This design was run with modified .lib files in place of the original ASAP7 PDK's. Gate delays, capacitances and power were changed (see the excerpt below), so these are not the results of the original ASAP7. The PDK's .lef, .gds and wire RC files are unchanged.

File: config.mk
export PLATFORM = asap7
export DESIGN_NAME = alu_vector_sequencer
export DESIGN_NICKNAME = d
export VERILOG_FILES = /design/src/rtl/alu_vector_sequencer.sv
export SDC_FILE = /design/constraint.sdc
export NUM_CORES = 1
export LEC_CHECK = 0
export ABC_AREA = 1
export BUFFER_PORTS_ARGS = -buffer_cell BUFx2_ASAP7_75t_R
export CAP_MARGIN = 20
export CORE_ASPECT_RATIO = 0.75
export CORE_MARGIN = 2.5
export CORE_UTILIZATION = 40
export CORNER = TC
export CTS_BUF_LIST = BUFx4_ASAP7_75t_R BUFx8_ASAP7_75t_R
export CTS_CLUSTER_DIAMETER = 15
export DETAILED_ROUTE_END_ITERATION = 6
export PLACE_DENSITY = 0.69
export SYNTH_ARGS = -nofsm -noshare
export SYNTH_HDL_FRONTEND = slang
export SYNTH_SLANG_ARGS = --single-unit
export TC_NLDM_LIB_FILES = /design/modified/asap7sc7p5t_AO_RVT_TT_nldm_211120.lib /design/modified/asap7sc7p5t_INVBUF_RVT_TT_nldm_220122.lib /design/modified/asap7sc7p5t_OA_RVT_TT_nldm_211120.lib /design/modified/asap7sc7p5t_SIMPLE_RVT_TT_nldm_211120.lib /design/modified/asap7sc7p5t_SEQ_RVT_TT_nldm_220123.lib
File: constraint.sdc
# times in ps, capacitances in fF
create_clock -name i_clk -period 460 [get_ports i_clk]
set_input_delay 69 -clock i_clk [delete_from_list [all_inputs] [get_ports i_clk]]
set_output_delay 69 -clock i_clk [all_outputs]
set_load 1 [all_outputs]
File: src/rtl/alu_vector_sequencer.sv
`default_nettype none
// ============================================================================
// Module      : alu_vector_sequencer
// Description : Walks a 32-bit multifunction ALU through 64 test vectors
//               (8 operand sets x 8 ops). Drives AA/BB/ALU_OP, waits for
//               the result to settle, then registers F/ZF/OF for display.
//               Advances on a STEP button or automatically after a hold time.
//               Optional macro ALU_SEQ_SIGNATURE_EN enables a rotating-XOR
//               result signature on o_sig; otherwise o_sig is tied to zero.
// Revision    : 1.0 - initial release
// ============================================================================
module alu_vector_sequencer #(
    parameter int SETTLE_CYCLES = 2,
    parameter int HOLD_CYCLES   = 50_000_000
) (
    input  logic        i_clk,
    input  logic        i_rst_n,
    input  logic        i_start,
    input  logic        i_step,
    input  logic        i_auto,
    input  logic [31:0] i_f,
    input  logic        i_zf,
    input  logic        i_of,
    output logic [31:0] o_aa,
    output logic [31:0] o_bb,
    output logic [2:0]  o_alu_op,
    output logic [5:0]  o_idx,
    output logic [31:0] o_res,
    output logic        o_res_zf,
    output logic        o_res_of,
    output logic        o_busy,
    output logic        o_done,
    output logic [31:0] o_sig
);

    // Counter widths; both are at least one bit even for degenerate settings.
    localparam int c_SETTLE_W = (SETTLE_CYCLES < 1) ? 1 : $clog2(SETTLE_CYCLES + 1);
    localparam int c_HOLD_W   = (HOLD_CYCLES < 2) ? 1 : $clog2(HOLD_CYCLES + 1);
    localparam logic [c_SETTLE_W-1:0] c_SETTLE_LOAD = c_SETTLE_W'(SETTLE_CYCLES);
    localparam logic [c_SETTLE_W-1:0] c_SETTLE_ONE  = c_SETTLE_W'(1);
    localparam logic [c_HOLD_W-1:0]   c_HOLD_LAST   = c_HOLD_W'(HOLD_CYCLES - 1);

    typedef enum logic [2:0] {
        S_IDLE    = 3'd0,
        S_ISSUE   = 3'd1,
        S_SETTLE  = 3'd2,
        S_CAPTURE = 3'd3,
        S_HOLD    = 3'd4,
        S_FINISH  = 3'd5
    } state_t;

    state_t                r_state;
    logic [2:0]            r_start_sync;   // [0],[1] synchroniser, [2] edge history
    logic [2:0]            r_step_sync;
    logic [1:0]            r_auto_sync;
    logic [c_SETTLE_W-1:0] r_settle_cnt;
    logic [c_HOLD_W-1:0]   r_hold_cnt;
    logic [5:0]            r_idx;
    logic [31:0]           r_aa;
    logic [31:0]           r_bb;
    logic [2:0]            r_alu_op;
    logic [31:0]           r_res;
    logic                  r_res_zf;
    logic                  r_res_of;
    logic                  r_busy;
    logic                  r_done;
`ifdef ALU_SEQ_SIGNATURE_EN
    logic [31:0]           r_sig;
`endif

    logic w_start_edge;
    logic w_step_edge;
    logic w_auto;

    assign w_start_edge = r_start_sync[1] & ~r_start_sync[2];
    assign w_step_edge  = r_step_sync[1]  & ~r_step_sync[2];
    assign w_auto       = r_auto_sync[1];

    // Operand table indexed by IDX[5:3]; packed as {AA, BB}.
    function automatic logic [63:0] f_operands(input logic [2:0] i_set);
        case (i_set)
            3'd0:    f_operands = {32'h0000_0000, 32'h0000_0000};
            3'd1:    f_operands = {32'h0000_0003, 32'h0000_0607};
            3'd2:    f_operands = {32'h8000_0000, 32'h8000_0000};
            3'd3:    f_operands = {32'h7FFF_FFFF, 32'h7FFF_FFFF};
            3'd4:    f_operands = {32'hFFFF_FFFF, 32'hFFFF_FFFF};
            3'd5:    f_operands = {32'h8000_0000, 32'hFFFF_FFFF};
            3'd6:    f_operands = {32'h1234_5678, 32'h3333_2222};
            default: f_operands = {32'h9ABC_DEF0, 32'h1111_2222};
        endcase
    endfunction

    // Button/switch synchronisers with edge-history stage.
    always_ff @(posedge i_clk or negedge i_rst_n) begin
        if (!i_rst_n) begin
            r_start_sync <= '0;
            r_step_sync  <= '0;
            r_auto_sync  <= '0;
        end else begin
            r_start_sync <= {r_start_sync[1:0], i_start};
            r_step_sync  <= {r_step_sync[1:0], i_step};
            r_auto_sync  <= {r_auto_sync[0], i_auto};
        end
    end

    // Sequencer FSM with all outputs registered.
    always_ff @(posedge i_clk or negedge i_rst_n) begin
        if (!i_rst_n) begin
            r_state      <= S_IDLE;
            r_settle_cnt <= '0;
            r_hold_cnt   <= '0;
            r_idx        <= '0;
            r_aa         <= '0;
            r_bb         <= '0;
            r_alu_op     <= '0;
            r_res        <= '0;
            r_res_zf     <= 1'b0;
            r_res_of     <= 1'b0;
            r_busy       <= 1'b0;
            r_done       <= 1'b0;
`ifdef ALU_SEQ_SIGNATURE_EN
            r_sig        <= '0;
`endif
        end else begin
            case (r_state)
                // START is only honoured when no run is in progress.
                S_IDLE, S_FINISH: begin
                    if (w_start_edge) begin
                        r_idx   <= '0;
                        r_done  <= 1'b0;
`ifdef ALU_SEQ_SIGNATURE_EN
                        r_sig   <= '0;
`endif
                        r_state <= S_ISSUE;
                    end
                end
                S_ISSUE: begin
                    {r_aa, r_bb}  <= f_operands(r_idx[5:3]);
                    r_alu_op      <= r_idx[2:0];
                    r_busy        <= 1'b1;
                    r_settle_cnt  <= c_SETTLE_LOAD;
                    r_state       <= (SETTLE_CYCLES == 0) ? S_CAPTURE : S_SETTLE;
                end
                S_SETTLE: begin
                    if (r_settle_cnt <= c_SETTLE_ONE) begin
                        r_state <= S_CAPTURE;
                    end else begin
                        r_settle_cnt <= r_settle_cnt - c_SETTLE_ONE;
                    end
                end
                S_CAPTURE: begin
                    r_res      <= i_f;
                    r_res_zf   <= i_zf;
                    r_res_of   <= i_of;
`ifdef ALU_SEQ_SIGNATURE_EN
                    r_sig      <= {r_sig[30:0], r_sig[31]} ^ i_f ^ {30'b0, i_of, i_zf};
`endif
                    r_hold_cnt <= '0;
                    r_state    <= S_HOLD;
                end
                S_HOLD: begin
                    if (w_step_edge || (w_auto && (r_hold_cnt == c_HOLD_LAST))) begin
                        r_hold_cnt <= '0;
                        if (r_idx == 6'd63) begin
                            r_busy  <= 1'b0;
                            r_done  <= 1'b1;
                            r_state <= S_FINISH;
                        end else begin
                            r_idx   <= r_idx + 6'd1;
                            r_state <= S_ISSUE;
                        end
                    end else if (!w_auto) begin
                        r_hold_cnt <= '0;
                    end else begin
                        r_hold_cnt <= r_hold_cnt + 1'b1;
                    end
                end
                default: r_state <= S_IDLE;
            endcase
        end
    end

    assign o_aa     = r_aa;
    assign o_bb     = r_bb;
    assign o_alu_op = r_alu_op;
    assign o_idx    = r_idx;
    assign o_res    = r_res;
    assign o_res_zf = r_res_zf;
    assign o_res_of = r_res_of;
    assign o_busy   = r_busy;
    assign o_done   = r_done;
`ifdef ALU_SEQ_SIGNATURE_EN
    assign o_sig    = r_sig;
`else
    assign o_sig    = 32'h0;
`endif

endmodule
`default_nettype wire

File: asap7_excerpts/config.mk
# Excerpt of asap7/config.mk
# The design's config.mk overrides what is set with ?=.
export DONT_USE_CELLS          = *x1p*_ASAP7* *xp*_ASAP7*
export DONT_USE_CELLS          += SDF* ICG*
export IO_PLACER_H             ?= M4
export IO_PLACER_V             ?= M5
export PLACE_DENSITY ?= 0.60
export MIN_ROUTING_LAYER       ?= M2
export MIN_CLK_ROUTING_LAYER   ?= M4
export MAX_ROUTING_LAYER       ?= M7
File: asap7_excerpts/tech.lef
# Excerpt of asap7/lef/asap7_tech_1x_201209.lef
LAYER M2
  TYPE ROUTING ;
  DIRECTION HORIZONTAL ;
  WIDTH 0.018 ;
  PITCH 0.045 0.036 ;
END M2
LAYER M3
  TYPE ROUTING ;
  DIRECTION VERTICAL ;
  PITCH 0.036 ;
  WIDTH 0.018 ;
END M3
LAYER M4
  TYPE ROUTING ;
  DIRECTION HORIZONTAL ;
  PITCH 0.048 ;
  WIDTH 0.024 ;
END M4
LAYER M5
  TYPE ROUTING ;
  DIRECTION VERTICAL ;
  PITCH 0.048 ;
  WIDTH 0.024 ;
END M5
LAYER M6
  TYPE ROUTING ;
  DIRECTION HORIZONTAL ;
  PITCH 0.064 ;
  WIDTH 0.032 ;
END M6
LAYER M7
  TYPE ROUTING ;
  DIRECTION VERTICAL ;
  PITCH 0.064 ;
  WIDTH 0.032 ;
  TYPE ROUTING ;
  DIRECTION VERTICAL ;
END M7
# Excerpt of asap7/lef/asap7sc7p5t_28_R_1x_220121a.lef
SITE asap7sc7p5t
  CLASS CORE ;
  SIZE 0.054 BY 0.270 ;
END asap7sc7p5t
File: asap7_excerpts/setRC.tcl
# Excerpt of asap7/setRC.tcl
# Resistance in kohm and capacitance in fF, per um of wire. Final timing uses extracted values instead.
set_layer_rc -layer M2 -resistance 4.62311E-02 -capacitance 1.84542E-01
set_layer_rc -layer M3 -resistance 3.63251E-02 -capacitance 1.53955E-01
set_layer_rc -layer M4 -resistance 2.03083E-02 -capacitance 1.89434E-01
set_layer_rc -layer M5 -resistance 1.93005E-02 -capacitance 1.71593E-01
set_layer_rc -layer M6 -resistance 1.18619E-02 -capacitance 1.76146E-01
set_layer_rc -layer M7 -resistance 1.25311E-02 -capacitance 1.47030E-01
set_wire_rc -signal -resistance 3.23151E-02 -capacitance 1.73323E-01
set_wire_rc -clock -resistance 5.13971E-02 -capacitance 1.44549E-01
File: asap7_excerpts/modified/cells.lib
/* modified .lib (not the original values) */
/* An excerpt, not the whole library; the values are the modified ones that the flow read. Cells:
   for some kinds of gate, the type with the most instances after synthesis. It also covers part of
   the worst setup path after layout. Delay tables are given for some arcs of that path, cut to the
   rows and columns near its slews and loads. Where several tables fit an arc's edges, the slowest
   sets its delay; tables that set no delay on this path are left out. The other tables are samples,
   cut to their first index points. All files have the units and conditions of the first. Everything
   else is left out. */
/* /design/modified/asap7sc7p5t_AO_RVT_TT_nldm_211120.lib (modified) */
library (asap7sc7p5t_AO_RVT_TT_nldm_211120) {
  delay_model : table_lookup;
  capacitive_load_unit (1,ff);
  leakage_power_unit : "1pW";
  time_unit : "1ps";
  voltage_unit : "1V";
  nom_voltage : 0.7;
  lu_table_template (delay_template_7x7_x1) {
    variable_1 : input_net_transition;
    variable_2 : total_output_net_capacitance;
  }
  cell (AO21x1_ASAP7_75t_R) {
    area : 0.08748;
    leakage_power () {
      value : 74.0131;
    }
    pin (Y) {
      direction : output;
      function : "(A1 * A2) + (B)";
      timing () {
        related_pin : "A1";
        timing_sense : positive_unate;
        timing_type : combinational;
        cell_rise (delay_template_7x7_x1) {
          index_1 ("5, 10, 20");
          index_2 ("0.72, 1.44");
          values ( \
            "19.0162, 22.7486", \
            "20.2798, 24.0104", \
            "22.6008, 26.3353" \
          );
        }
      }
    }
    pin (A1) {
      direction : input;
      capacitance : 0.594947;
    }
    pin (A2) {
      direction : input;
      capacitance : 0.609921;
    }
    pin (B) {
      direction : input;
      capacitance : 0.610689;
    }
  }
}
/* /design/modified/asap7sc7p5t_INVBUF_RVT_TT_nldm_220122.lib (modified) */
library (asap7sc7p5t_INVBUF_RVT_TT_nldm_211120) {
  lu_table_template (delay_template_7x7_x1) {
    variable_1 : input_net_transition;
    variable_2 : total_output_net_capacitance;
  }
  power_lut_template (power_template_7x7_x1) {
    variable_1 : input_transition_time;
    variable_2 : total_output_net_capacitance;
  }
  cell (BUFx2_ASAP7_75t_R) {
    area : 0.0729;
    leakage_power () {
      value : 57.2989;
    }
    pin (Y) {
      direction : output;
      function : "A";
      timing () {
        related_pin : "A";
        timing_sense : positive_unate;
        timing_type : combinational;
        cell_rise (delay_template_7x7_x1) {
          index_1 ("5, 10");
          index_2 ("1.44, 2.88, 5.76");
          values ( \
            "11.9974, 14.3463, 18.579", \
            "13.2567, 15.5563, 19.8666" \
          );
        }
      }
      internal_power () {
        related_pin : "A";
        rise_power (power_template_7x7_x1) {
          index_1 ("5, 10");
          index_2 ("1.44, 2.88, 5.76");
          values ( \
            "0.272855, 0.285903, 0.297686", \
            "0.267132, 0.279097, 0.292441" \
          );
        }
      }
    }
    pin (A) {
      direction : input;
      capacitance : 0.721277;
    }
  }
  cell (INVx1_ASAP7_75t_R) {
    area : 0.04374;
    leakage_power () {
      value : 25.0678;
    }
    pin (Y) {
      direction : output;
      function : "!A";
    }
    pin (A) {
      direction : input;
      capacitance : 0.626127;
    }
  }
  cell (INVx3_ASAP7_75t_R) {
    area : 0.0729;
    pin (Y) {
      direction : output;
      function : "!A";
      timing () {
        related_pin : "A";
        timing_sense : negative_unate;
        timing_type : combinational;
        cell_fall (delay_template_7x7_x1) {
          index_1 ("80, 160");
          index_2 ("2.88, 5.76");
          values ( \
            "19.5073, 27.2655", \
            "25.4265, 36.1415" \
          );
        }
      }
    }
    pin (A) {
      direction : input;
      capacitance : 1.78453;
    }
  }
}
/* /design/modified/asap7sc7p5t_OA_RVT_TT_nldm_211120.lib (modified) */
library (asap7sc7p5t_OA_RVT_TT_nldm_211120) {
  lu_table_template (delay_template_7x7_x1) {
    variable_1 : input_net_transition;
    variable_2 : total_output_net_capacitance;
  }
  cell (OAI21x1_ASAP7_75t_R) {
    area : 0.11664;
    leakage_power () {
      value : 127.477;
    }
    pin (Y) {
      direction : output;
      function : "(!A1 * !A2) + (!B)";
      timing () {
        related_pin : "B";
        timing_sense : negative_unate;
        timing_type : combinational;
        when : "(!A1 * A2)";
        cell_rise (delay_template_7x7_x1) {
          index_1 ("10, 20, 40, 80");
          index_2 ("0.72, 1.44, 2.88, 5.76, 11.52");
          values ( \
            "6.84228, 8.30283, 10.9271, 16.1784, 26.6044", \
            "9.05436, 11.0488, 14.2995, 19.5658, 29.9858", \
            "12.0444, 14.8859, 19.3631, 26.1697, 36.835", \
            "16.1101, 20.0597, 26.2518, 35.7683, 49.5922" \
          );
        }
      }
    }
    pin (A1) {
      direction : input;
      capacitance : 1.24589;
    }
    pin (A2) {
      direction : input;
      capacitance : 1.0668;
    }
    pin (B) {
      direction : input;
      capacitance : 1.40077;
    }
  }
}
/* /design/modified/asap7sc7p5t_SIMPLE_RVT_TT_nldm_211120.lib (modified) */
library (asap7sc7p5t_SIMPLE_RVT_TT_nldm_211120) {
  lu_table_template (delay_template_7x7_x1) {
    variable_1 : input_net_transition;
    variable_2 : total_output_net_capacitance;
  }
  power_lut_template (power_template_7x7_x1) {
    variable_1 : input_transition_time;
    variable_2 : total_output_net_capacitance;
  }
  cell (AND3x1_ASAP7_75t_R) {
    area : 0.08748;
    leakage_power () {
      value : 49.3724;
    }
    pin (Y) {
      direction : output;
      function : "(A * B * C)";
      timing () {
        related_pin : "A";
        timing_sense : positive_unate;
        timing_type : combinational;
        cell_rise (delay_template_7x7_x1) {
          index_1 ("5, 10");
          index_2 ("0.72, 1.44, 2.88");
          values ( \
            "26.5029, 31.0796, 38.9066", \
            "28.0708, 32.7047, 40.4418" \
          );
        }
      }
    }
    pin (A) {
      direction : input;
      capacitance : 0.84335;
    }
    pin (B) {
      direction : input;
      capacitance : 0.790811;
    }
    pin (C) {
      direction : input;
      capacitance : 0.789775;
    }
  }
  cell (NAND2x1_ASAP7_75t_R) {
    area : 0.08748;
    leakage_power () {
      value : 43.793;
    }
    pin (Y) {
      direction : output;
      function : "(!A) + (!B)";
      timing () {
        related_pin : "B";
        timing_sense : negative_unate;
        timing_type : combinational;
        cell_fall (delay_template_7x7_x1) {
          index_1 ("5, 10, 20, 40");
          index_2 ("0.72, 1.44");
          values ( \
            "4.36994, 5.80205", \
            "5.4563, 6.88392", \
            "6.84459, 8.7829", \
            "8.64548, 11.3225" \
          );
        }
      }
      internal_power () {
        related_pin : "B";
        rise_power (power_template_7x7_x1) {
          index_1 ("5, 10");
          index_2 ("0.72, 1.44, 2.88");
          values ( \
            "0.16675, 0.173383, 0.178755", \
            "0.16019, 0.165387, 0.171398" \
          );
        }
      }
    }
    pin (A) {
      direction : input;
      capacitance : 1.01989;
    }
    pin (B) {
      direction : input;
      capacitance : 1.02004;
    }
  }
  cell (NOR2x1_ASAP7_75t_R) {
    area : 0.08748;
    leakage_power () {
      value : 66.4709;
    }
    pin (Y) {
      direction : output;
      function : "(!A * !B)";
    }
    pin (A) {
      direction : input;
      capacitance : 1.42193;
    }
    pin (B) {
      direction : input;
      capacitance : 1.4444;
    }
  }
  cell (NOR2x2_ASAP7_75t_R) {
    area : 0.1458;
    pin (Y) {
      direction : output;
      function : "(!A * !B)";
      timing () {
        related_pin : "A";
        timing_sense : negative_unate;
        timing_type : combinational;
        cell_fall (delay_template_7x7_x1) {
          index_1 ("80, 160");
          index_2 ("5.76, 11.52");
          values ( \
            "36.2264, 48.7672", \
            "49.0916, 66.2457" \
          );
        }
      }
    }
    pin (A) {
      direction : input;
      capacitance : 2.74172;
    }
    pin (B) {
      direction : input;
      capacitance : 2.91218;
    }
  }
  cell (OR4x1_ASAP7_75t_R) {
    area : 0.10206;
    leakage_power () {
      value : 58.6258;
    }
    pin (Y) {
      direction : output;
      function : "(A) + (B) + (C) + (D)";
      timing () {
        related_pin : "A";
        timing_sense : positive_unate;
        timing_type : combinational;
        cell_rise (delay_template_7x7_x1) {
          index_1 ("5, 10, 20");
          index_2 ("0.72, 1.44, 2.88");
          values ( \
            "16.3308, 20.0403, 27.0861", \
            "18.3816, 22.0735, 29.1259", \
            "21.9086, 25.6028, 32.6643" \
          );
        }
      }
    }
    pin (A) {
      direction : input;
      capacitance : 0.691563;
    }
    pin (B) {
      direction : input;
      capacitance : 0.640152;
    }
    pin (C) {
      direction : input;
      capacitance : 0.635421;
    }
    pin (D) {
      direction : input;
      capacitance : 0.657989;
    }
  }
  cell (TIEHIx1_ASAP7_75t_R) {
    area : 0.04374;
    leakage_power () {
      value : 0.508563;
    }
    pin (H) {
      direction : output;
      function : "1";
    }
  }
  cell (XOR2x2_ASAP7_75t_R) {
    area : 0.16038;
    leakage_power () {
      value : 150.756;
    }
    pin (Y) {
      direction : output;
      function : "(A * !B) + (!A * B)";
      timing () {
        related_pin : "A";
        timing_sense : positive_unate;
        timing_type : combinational;
        when : "!B";
        cell_rise (delay_template_7x7_x1) {
          index_1 ("5, 10");
          index_2 ("1.44, 2.88");
          values ( \
            "25.533, 29.8633", \
            "26.8701, 31.1975" \
          );
        }
      }
    }
    pin (A) {
      direction : input;
      capacitance : 1.28917;
    }
    pin (B) {
      direction : input;
      capacitance : 1.36084;
    }
  }
}
/* /design/modified/asap7sc7p5t_SEQ_RVT_TT_nldm_220123.lib (modified) */
library (asap7sc7p5t_SEQ_RVT_TT_nldm_220123) {
  lu_table_template (delay_template_7x7) {
    variable_1 : input_net_transition;
    variable_2 : total_output_net_capacitance;
  }
  power_lut_template (passive_power_template_7x1) {
    variable_1 : input_transition_time;
  }
  cell (DFFASRHQNx1_ASAP7_75t_R) {
    area : 0.37908;
    leakage_power () {
      value : 135.621;
    }
    pin (QN) {
      direction : output;
      function : "IQN";
      timing () {
        related_pin : "CLK";
        timing_sense : non_unate;
        timing_type : rising_edge;
        cell_fall (delay_template_7x7) {
          index_1 ("10, 20, 40");
          index_2 ("5.76, 11.52");
          values ( \
            "58.4859, 73.8357", \
            "60.8738, 76.2249", \
            "64.9007, 80.2627" \
          );
        }
      }
    }
    pin (CLK) {
      direction : input;
      capacitance : 0.573995;
      internal_power () {
        when : "(!D * !RESETN * !SETN * !QN)";
        rise_power (passive_power_template_7x1) {
          index_1 ("5, 10");
          values ( \
            "0.296386, 0.29316" \
          );
        }
      }
    }
    pin (D) {
      direction : input;
      capacitance : 0.696482;
    }
    pin (RESETN) {
      direction : input;
      capacitance : 0.91734;
    }
    pin (SETN) {
      direction : input;
      capacitance : 1.33852;
    }
    ff (IQN,IQNN) {
      clear : "!SETN";
      clocked_on : "CLK";
      next_state : "!D";
      preset : "!RESETN";
    }
  }
}
(results with the modified .lib)
Word-level counts from Yosys, hierarchy flattened
Cells that the tools add are included.
Operators by class
  add/subtract/negate cells: 3
  multiply operators: 0
  div/mod/pow operators: 0
  $lt $le $gt $ge: 1
  equal/unequal tests: 19
  shift operators: 0
  mux-type cells: 22
  bitwise operators: 4
  reduce and logical (&&, ||, !) cells: 14
Operators with widths (count)
  one-hot mux 64 bit (7 select lines): 1
  2-to-1 mux 26 bit: 2
  one-hot mux 26 bit (2 select lines): 1
  adder 26 x 1 -> 26 bit (second input constant): 1
  equality test 26 bit (second input constant): 1
  2-to-1 mux 6 bit: 3
  equality test 3 bit (second input constant): 5
  one-hot mux 3 bit (5 select lines): 1
  equality test 3 x 2 -> 1 bit (second input constant): 4
  2-to-1 mux 3 bit: 4
  inequality test 2 bit (second input constant): 6
  one-hot mux 6 bit (2 select lines): 1
  AND reduction 4 bit: 2
  nonzero test 2 bit: 4
  adder 6 x 1 -> 6 bit (second input constant): 1
  equality test 3 x 1 -> 1 bit (second input constant): 2
  equality test 6 bit (second input constant): 1
  zero test 3 bit: 2
  AND reduction 3 bit: 2
  2-to-1 mux 1 bit: 5
  one-hot mux 1 bit (2 select lines): 2
  one-hot mux 2 bit (2 select lines): 1
  AND 1 bit: 2
  <= comparator 2 x 1 -> 1 bit (second input constant): 1
  7 further kinds: 8
Word-level totals
  register bits after elaboration: 148
  latch bits: 0
  memory bits (writable): 0
  ROM bits: 0
  input port bits: 39
  logic and storage cells: 78
  memories: 0

Depth between registers and ports, before layout
  depth after elaboration: 5
  depth in mapped cells: 11
  depth with buffers taken out: 11

Worst setup path after synthesis
OpenSTA, ideal clock, no wires.
  path type: reg-to-reg
  from: register r_state[1]
  to: register r_hold_cnt[3]
  setup time: 18.3 ps
  arrival: 241.0 ps
  data required time: 441.7 ps
  path slack: 200.6 ps
  cell stages (with the launch flop): 10
  buffers on the path: 1
  path through: DFFASRHQNx1 -> INVx5 -> NOR2x2 -> OAI21x1 -> INVx2 -> OAI21x1 -> INVx4 -> NAND2x2 -> BUFx12f -> AOI21x1
Between the ends
  cells in the longest elaborated chain, start to end: 2
  elaborated cells on any way between the ends: 4
  those cells by class: 2 x eq/ne; 1 x mux; 1 x reduce/logical
Ends and longest elaborated chain
  from (decl): RTL line 52  | state_t r_state;
  from (signal assigned): RTL line 142  | r_state <= (SETTLE_CYCLES == 0) ? S_CAPTURE : S_SETTLE;
  equality test 3 bit or equality test 3 x 2 -> 1 bit (tied branches): RTL line 125  | case (r_state)
  one-hot mux 26 bit (2 select lines) or nonzero test 2 bit (tied branches)
  to (signal assigned): RTL line 175  | r_hold_cnt <= r_hold_cnt + 1'b1;
  to (decl): RTL line 57  | logic [c_HOLD_W-1:0] r_hold_cnt;
Several ways; a longest one is shown, not always the timed one.
A chain may end at the register's enable or synchronous reset.

Worst setup path after layout
  from: register r_state[1]
  to: register r_hold_cnt[25]
Same word-level chain as after synthesis.

Cells and area after synthesis, for the excerpt's cell types
Cells by type
  NAND2x1: count 148, area of all instances 12.947 um^2
  INVx1: count 139, area of all instances 6.080 um^2
  BUFx2: count 100, area of all instances 7.290 um^2
  DFFASRHQNx1: count 96, area of all instances 36.392 um^2
  AO21x1: count 52, area of all instances 4.549 um^2
  NOR2x1: count 39, area of all instances 3.412 um^2
  AND3x1: count 36, area of all instances 3.149 um^2
  OAI21x1: count 29, area of all instances 3.383 um^2
  XOR2x2: count 8, area of all instances 1.283 um^2
  OR4x1: count 2, area of all instances 0.204 um^2
  NOR2x2: count 1, area of all instances 0.146 um^2
  INVx3: count 1, area of all instances 0.073 um^2
  TIEHIx1: count 1, area of all instances 0.044 um^2
  other types (19): count 61, area of all instances 8.267 um^2
  all cells: count 713, area of all instances 87.218 um^2

Cell delays on the worst setup path of the routed design
With extracted wires. A load is pins plus wire; the timer also models wire resistance, so a delay can differ from the table's value at that load.
Launch
  path type: reg-to-reg
  launch clock arrival: 49.8 ps
Arc by arc
  DFFASRHQNx1: pins CLK->QN, transitions rise->fall, wire delay to the input 0.0 ps, input slew 25.7 ps, fanout 7, load capacitance 9.69 fF, arc delay 72.2 ps, output arrival 122.0 ps
  INVx5: pins A->Y, transitions fall->rise, wire delay to the input 0.6 ps, input slew 61.1 ps, fanout 37, load capacitance 37.24 fF, arc delay 46.8 ps, output arrival 169.3 ps
  NOR2x2: pins A->Y, transitions rise->fall, wire delay to the input 1.9 ps, input slew 90.2 ps, fanout 9, load capacitance 10.78 fF, arc delay 48.5 ps, output arrival 219.7 ps
  OAI21x1: pins B->Y, transitions fall->rise, wire delay to the input 1.7 ps, input slew 59.1 ps, fanout 1, load capacitance 1.27 fF, arc delay 16.5 ps, output arrival 238.0 ps
  INVx2: pins A->Y, transitions rise->fall, wire delay to the input 0.1 ps, input slew 19.9 ps, fanout 1, load capacitance 1.59 fF, arc delay 10.0 ps, output arrival 248.1 ps
  OAI21x1: pins B->Y, transitions fall->rise, wire delay to the input 0.1 ps, input slew 10.6 ps, fanout 5, load capacitance 9.53 fF, arc delay 22.9 ps, output arrival 271.1 ps
  INVx4: pins A->Y, transitions rise->fall, wire delay to the input 0.6 ps, input slew 82.7 ps, fanout 2, load capacitance 3.25 fF, arc delay 17.8 ps, output arrival 289.5 ps
  NAND2x2: pins B->Y, transitions fall->rise, wire delay to the input 0.2 ps, input slew 21.7 ps, fanout 22, load capacitance 29.98 fF, arc delay 44.7 ps, output arrival 334.4 ps
  INVx3: pins A->Y, transitions rise->fall, wire delay to the input 3.4 ps, input slew 101.5 ps, fanout 5, load capacitance 5.49 fF, arc delay 28.6 ps, output arrival 366.4 ps
  NAND2x1: pins A->Y, transitions fall->rise, wire delay to the input 0.3 ps, input slew 34.8 ps, fanout 1, load capacitance 1.05 fF, arc delay 14.5 ps, output arrival 381.2 ps
  NAND2x1: pins B->Y, transitions rise->fall, wire delay to the input 0.0 ps, input slew 14.5 ps, fanout 1, load capacitance 0.74 fF, arc delay 6.1 ps, output arrival 387.3 ps
At the end point
  arrival: 387.4 ps
  data required time: 506.9 ps
  path slack: 119.5 ps

(results with the modified .lib)
==> results.py <==
metrics = {
    "clock_tree": {
        "numClockSinks": 96,
        "clk_latency_ps": 52,
        "htreeDepth": 3,
        "clkSlewWorstSetupHoldPaths_ps": 27,
        "cts_tree": "done",
        "cts-hold-fix-buffers": 0,
        "post-cts-setup-buffers": 0,
        "cts_made_buffers": 9,
        "ctsResizeCount": 0,
        "cts_buffer_depth": 2,
        "cts-root-buf": "BUFx4",
    },
    "global_route": {
        "busiest_layer": "M2",
        "grt_pass1_vias": 5348,
        "grt_pass1_wl_um": 3010,
        "grtUsagem4": 0.0583,
        "grt.m3_usage": 0.0961,
        "use_m2": 0.134,
        "grt_overflow": 0,
        "grt_max_degree": 61,
        "grt_use_total": 0.0605,
    },
    "status": {
        "status": "finished, final reports clean",
    },
    "power_and_ir_drop": {
        "p_per_area_mw_per_mm2": 9150,
        "ir_drop_mv": 3.17,
        "leakage_nw": 36.4,
    },
    "logic_synthesis": {
        "seq_area_frac_synth": 0.417,
        "avgSynthCellArea_um2": 0.122,
        "synth_area_leaders": "DFFASRHQNx1 (42%), NAND2x1 (15%), BUFx2 (8.4%)",
        "ys_seq_elements": 96,
        "netlist.area_leader.share": 0.417,
        "synth_warnings": 1,
        "synth_cells": 713,
        "yosysTopAreaCell": "DFFASRHQNx1",
        "netlist_area_um2": 87.2,
        "yosys.cell_types.count": 32,
    },
    "floorplan": {
        "core_area_um2": 211,
        "num_rows": 46,
        "die_width_um": 22.1,
        "die_area_um2": 392,
        "ios": 180,
        "start_util": 0.413,
        "die_y_um": 17.8,
    },
    "timing": {
        "slew_headroom": 0.534,
        "fin_crit_ps": 340,
        "setup_ws_ps": 120,
        "setup-violations-final": 0,
        "fin_setup_tns_ps": 0,
        "worst_slew_pin_slew_ps": 149,
        "period_share": 0.740,
        "drv_slew": 0,
        "clock_skew_ps": 5.47,
        "hold_violations": 0,
        "maxClockFrequency_mhz": 2940,
        "timing.hold.ws_ps": 15.9,
        "rsz0062_at_grt": "false",
    },
    "final_layout": {
        "area_growth_pct": 16.5,
        "finalInstanceArea_um2": 102,
        "drive_gt1_frac": 0.215,
        "fin_cells": 995,
        "layout_common_cells": "NAND2x1 (148), BUFx2 (147), INVx1 (138)",
        "nets": 937,
        "antenna_cells": 0,
        "mostFrequentLayoutCell": "NAND2x1",
    },
    "critical_path": {
        "endpoint_kind": "flip-flop",
        "worst_ep_required_time_ps": 507,
        "critPathMaxStageDelay_ps": 72,
        "cp_data_arrival_time_ps": 387,
        "critical_path.cell_chain": "INVx5, NOR2x2, OAI21x1, INVx2, OAI21x1, INVx4, NAND2x2, INVx3, NAND2x1, NAND2x1",
        "cp_slowest_cell": "DFFASRHQNx1",
        "cp-start-kind": "flip-flop",
        "cp_max_fo": 37,
        "crit_type": "flip-flop to flip-flop",
        "ff2ff_setup_slack_ps": 120,
        "path_delay_family": "simple AND/OR/NAND/NOR gates",
        "path_buf_inv": 4,
    },
    "hold_path": {
        "min-delay-path-class": "input pin to flip-flop",
    },
    "drt": {
        "vias": 5924,
        "finalWirelength_um": 1980,
        "route.detailed.drc": 0,
        "vias_per_cell": 5.95,
        "drt_iter0_drc": 103,
        "ant_nets": 0,
        "drtPass1Iterations": 4,
        "post_drt_wl_per_cell_um": 1.99,
    },
    "placed_design": {
        "pre_cts_slack_ps": 116,
        "place_congestion": 0.546,
        "place_inst": 979,
        "io_buffer_count": 147,
        "dpl-instance-area_um2": 98.8,
        "dpl.hpwl_um": 1590,
    },
    "flow_run": {
        "drv_cap": 0,
    },
}
## Yosys cell counts (all sizes together)
cell type,number
NOR3,2
NOR2,40
OR4,2
OA22,1
OR3,2
OAI22,2
AND2,1
BUF,102
XOR2,8
INV,149
OAI21,29
DFFASRHQN,96
AND3,36
TIELO,1
TIEHI,1
XNOR2,1
NAND3,27
AO22,3
AOI21,6
OA21,1
OR2,1
AO21,52
NAND2,150
## cell families (layout without fill, tap and decap cells)
| group | after synthesis | after routing | synth area share |
|---|---|---|---|
| XOR/XNOR | 9 | 9 | 0.0165 |
| AND/OR/NAND/NOR | 261 | 261 | 0.290 |
| other | 2 | 128 | 0.00100 |
| flip-flops | 96 | 96 | 0.417 |
| AO/OA/AOI/OAI | 94 | 94 | 0.110 |
| buffers and inverters | 251 | 315 | 0.166 |
## worst paths after layout
path / from / endpoint / cells past startpoint
setup / recovery: r_state[1] / r_hold_cnt[25] / 10
hold / removal: i_start / r_start_sync[0] / 1
setup reg to reg: r_state[1] / r_hold_cnt[25] / 10
hold reg to reg: r_auto_sync[0] / r_auto_sync[1] / 1
max in group asynchronous: i_rst_n / o_res[19] / 2
min in group asynchronous: i_rst_n / o_aa[30] / 1
## power by group
part	internal, mW	total, mW	switching [mW]	leakage (nW)
Clock	0.0724	0.192	0.120	1.09
Combinational	0.159	0.414	0.255	28.3
Sequential	0.295	0.324	0.0284	7.06
Total	0.527	0.930	0.403	36.4
## area by class of cell
cell class              instances  area [µm²]
clock inverters                 7        1.97
fillers                      1105         110
flip-flops and latches         96        36.4
clock buffers                   9       0.919
inverters                     149        6.77
repair buffers                150        11.0
multi-input cells             364        36.3
tie cells                     128        5.60
well taps                      92        2.68
## worst register-to-register path, delay by kind of cell (launching register included)
kind                   cells  stage delay [ps]
buffers and inverters      4              108
DFF                        1               72
AOI/OAI and AO/OA          2               41
and+or+nand+nor            4              116
## layer usage
metal / wire [µm] / part of all wire
M3: 770 / 0.39
M7: 0 / 0
M4: 378 / 0.19
M5: 62 / 0.031
M6: 0 / 0
M2: 766 / 0.39
## through the flow
stage,power [mW],util
final,0.930,0.481
after global routing,0.967,0.481
after detailed placement,0.747,0.467
after floorplan,0.641,-
after global placement,0.743,0.467
after CTS,0.935,0.481
## sequential cells by signal, summed over array words and instances, names as in the netlist
register and count:
r_settle_cnt 2, o_aa 6, r_start_sync 3, r_auto_sync 2, o_res_zf 1, o_bb 6, r_step_sync 3, o_busy 1
o_alu_op 3, o_idx 6, o_res 32, r_state 3, o_done 1, r_hold_cnt 26, o_res_of 1
(Power assumes the default switching activity.)
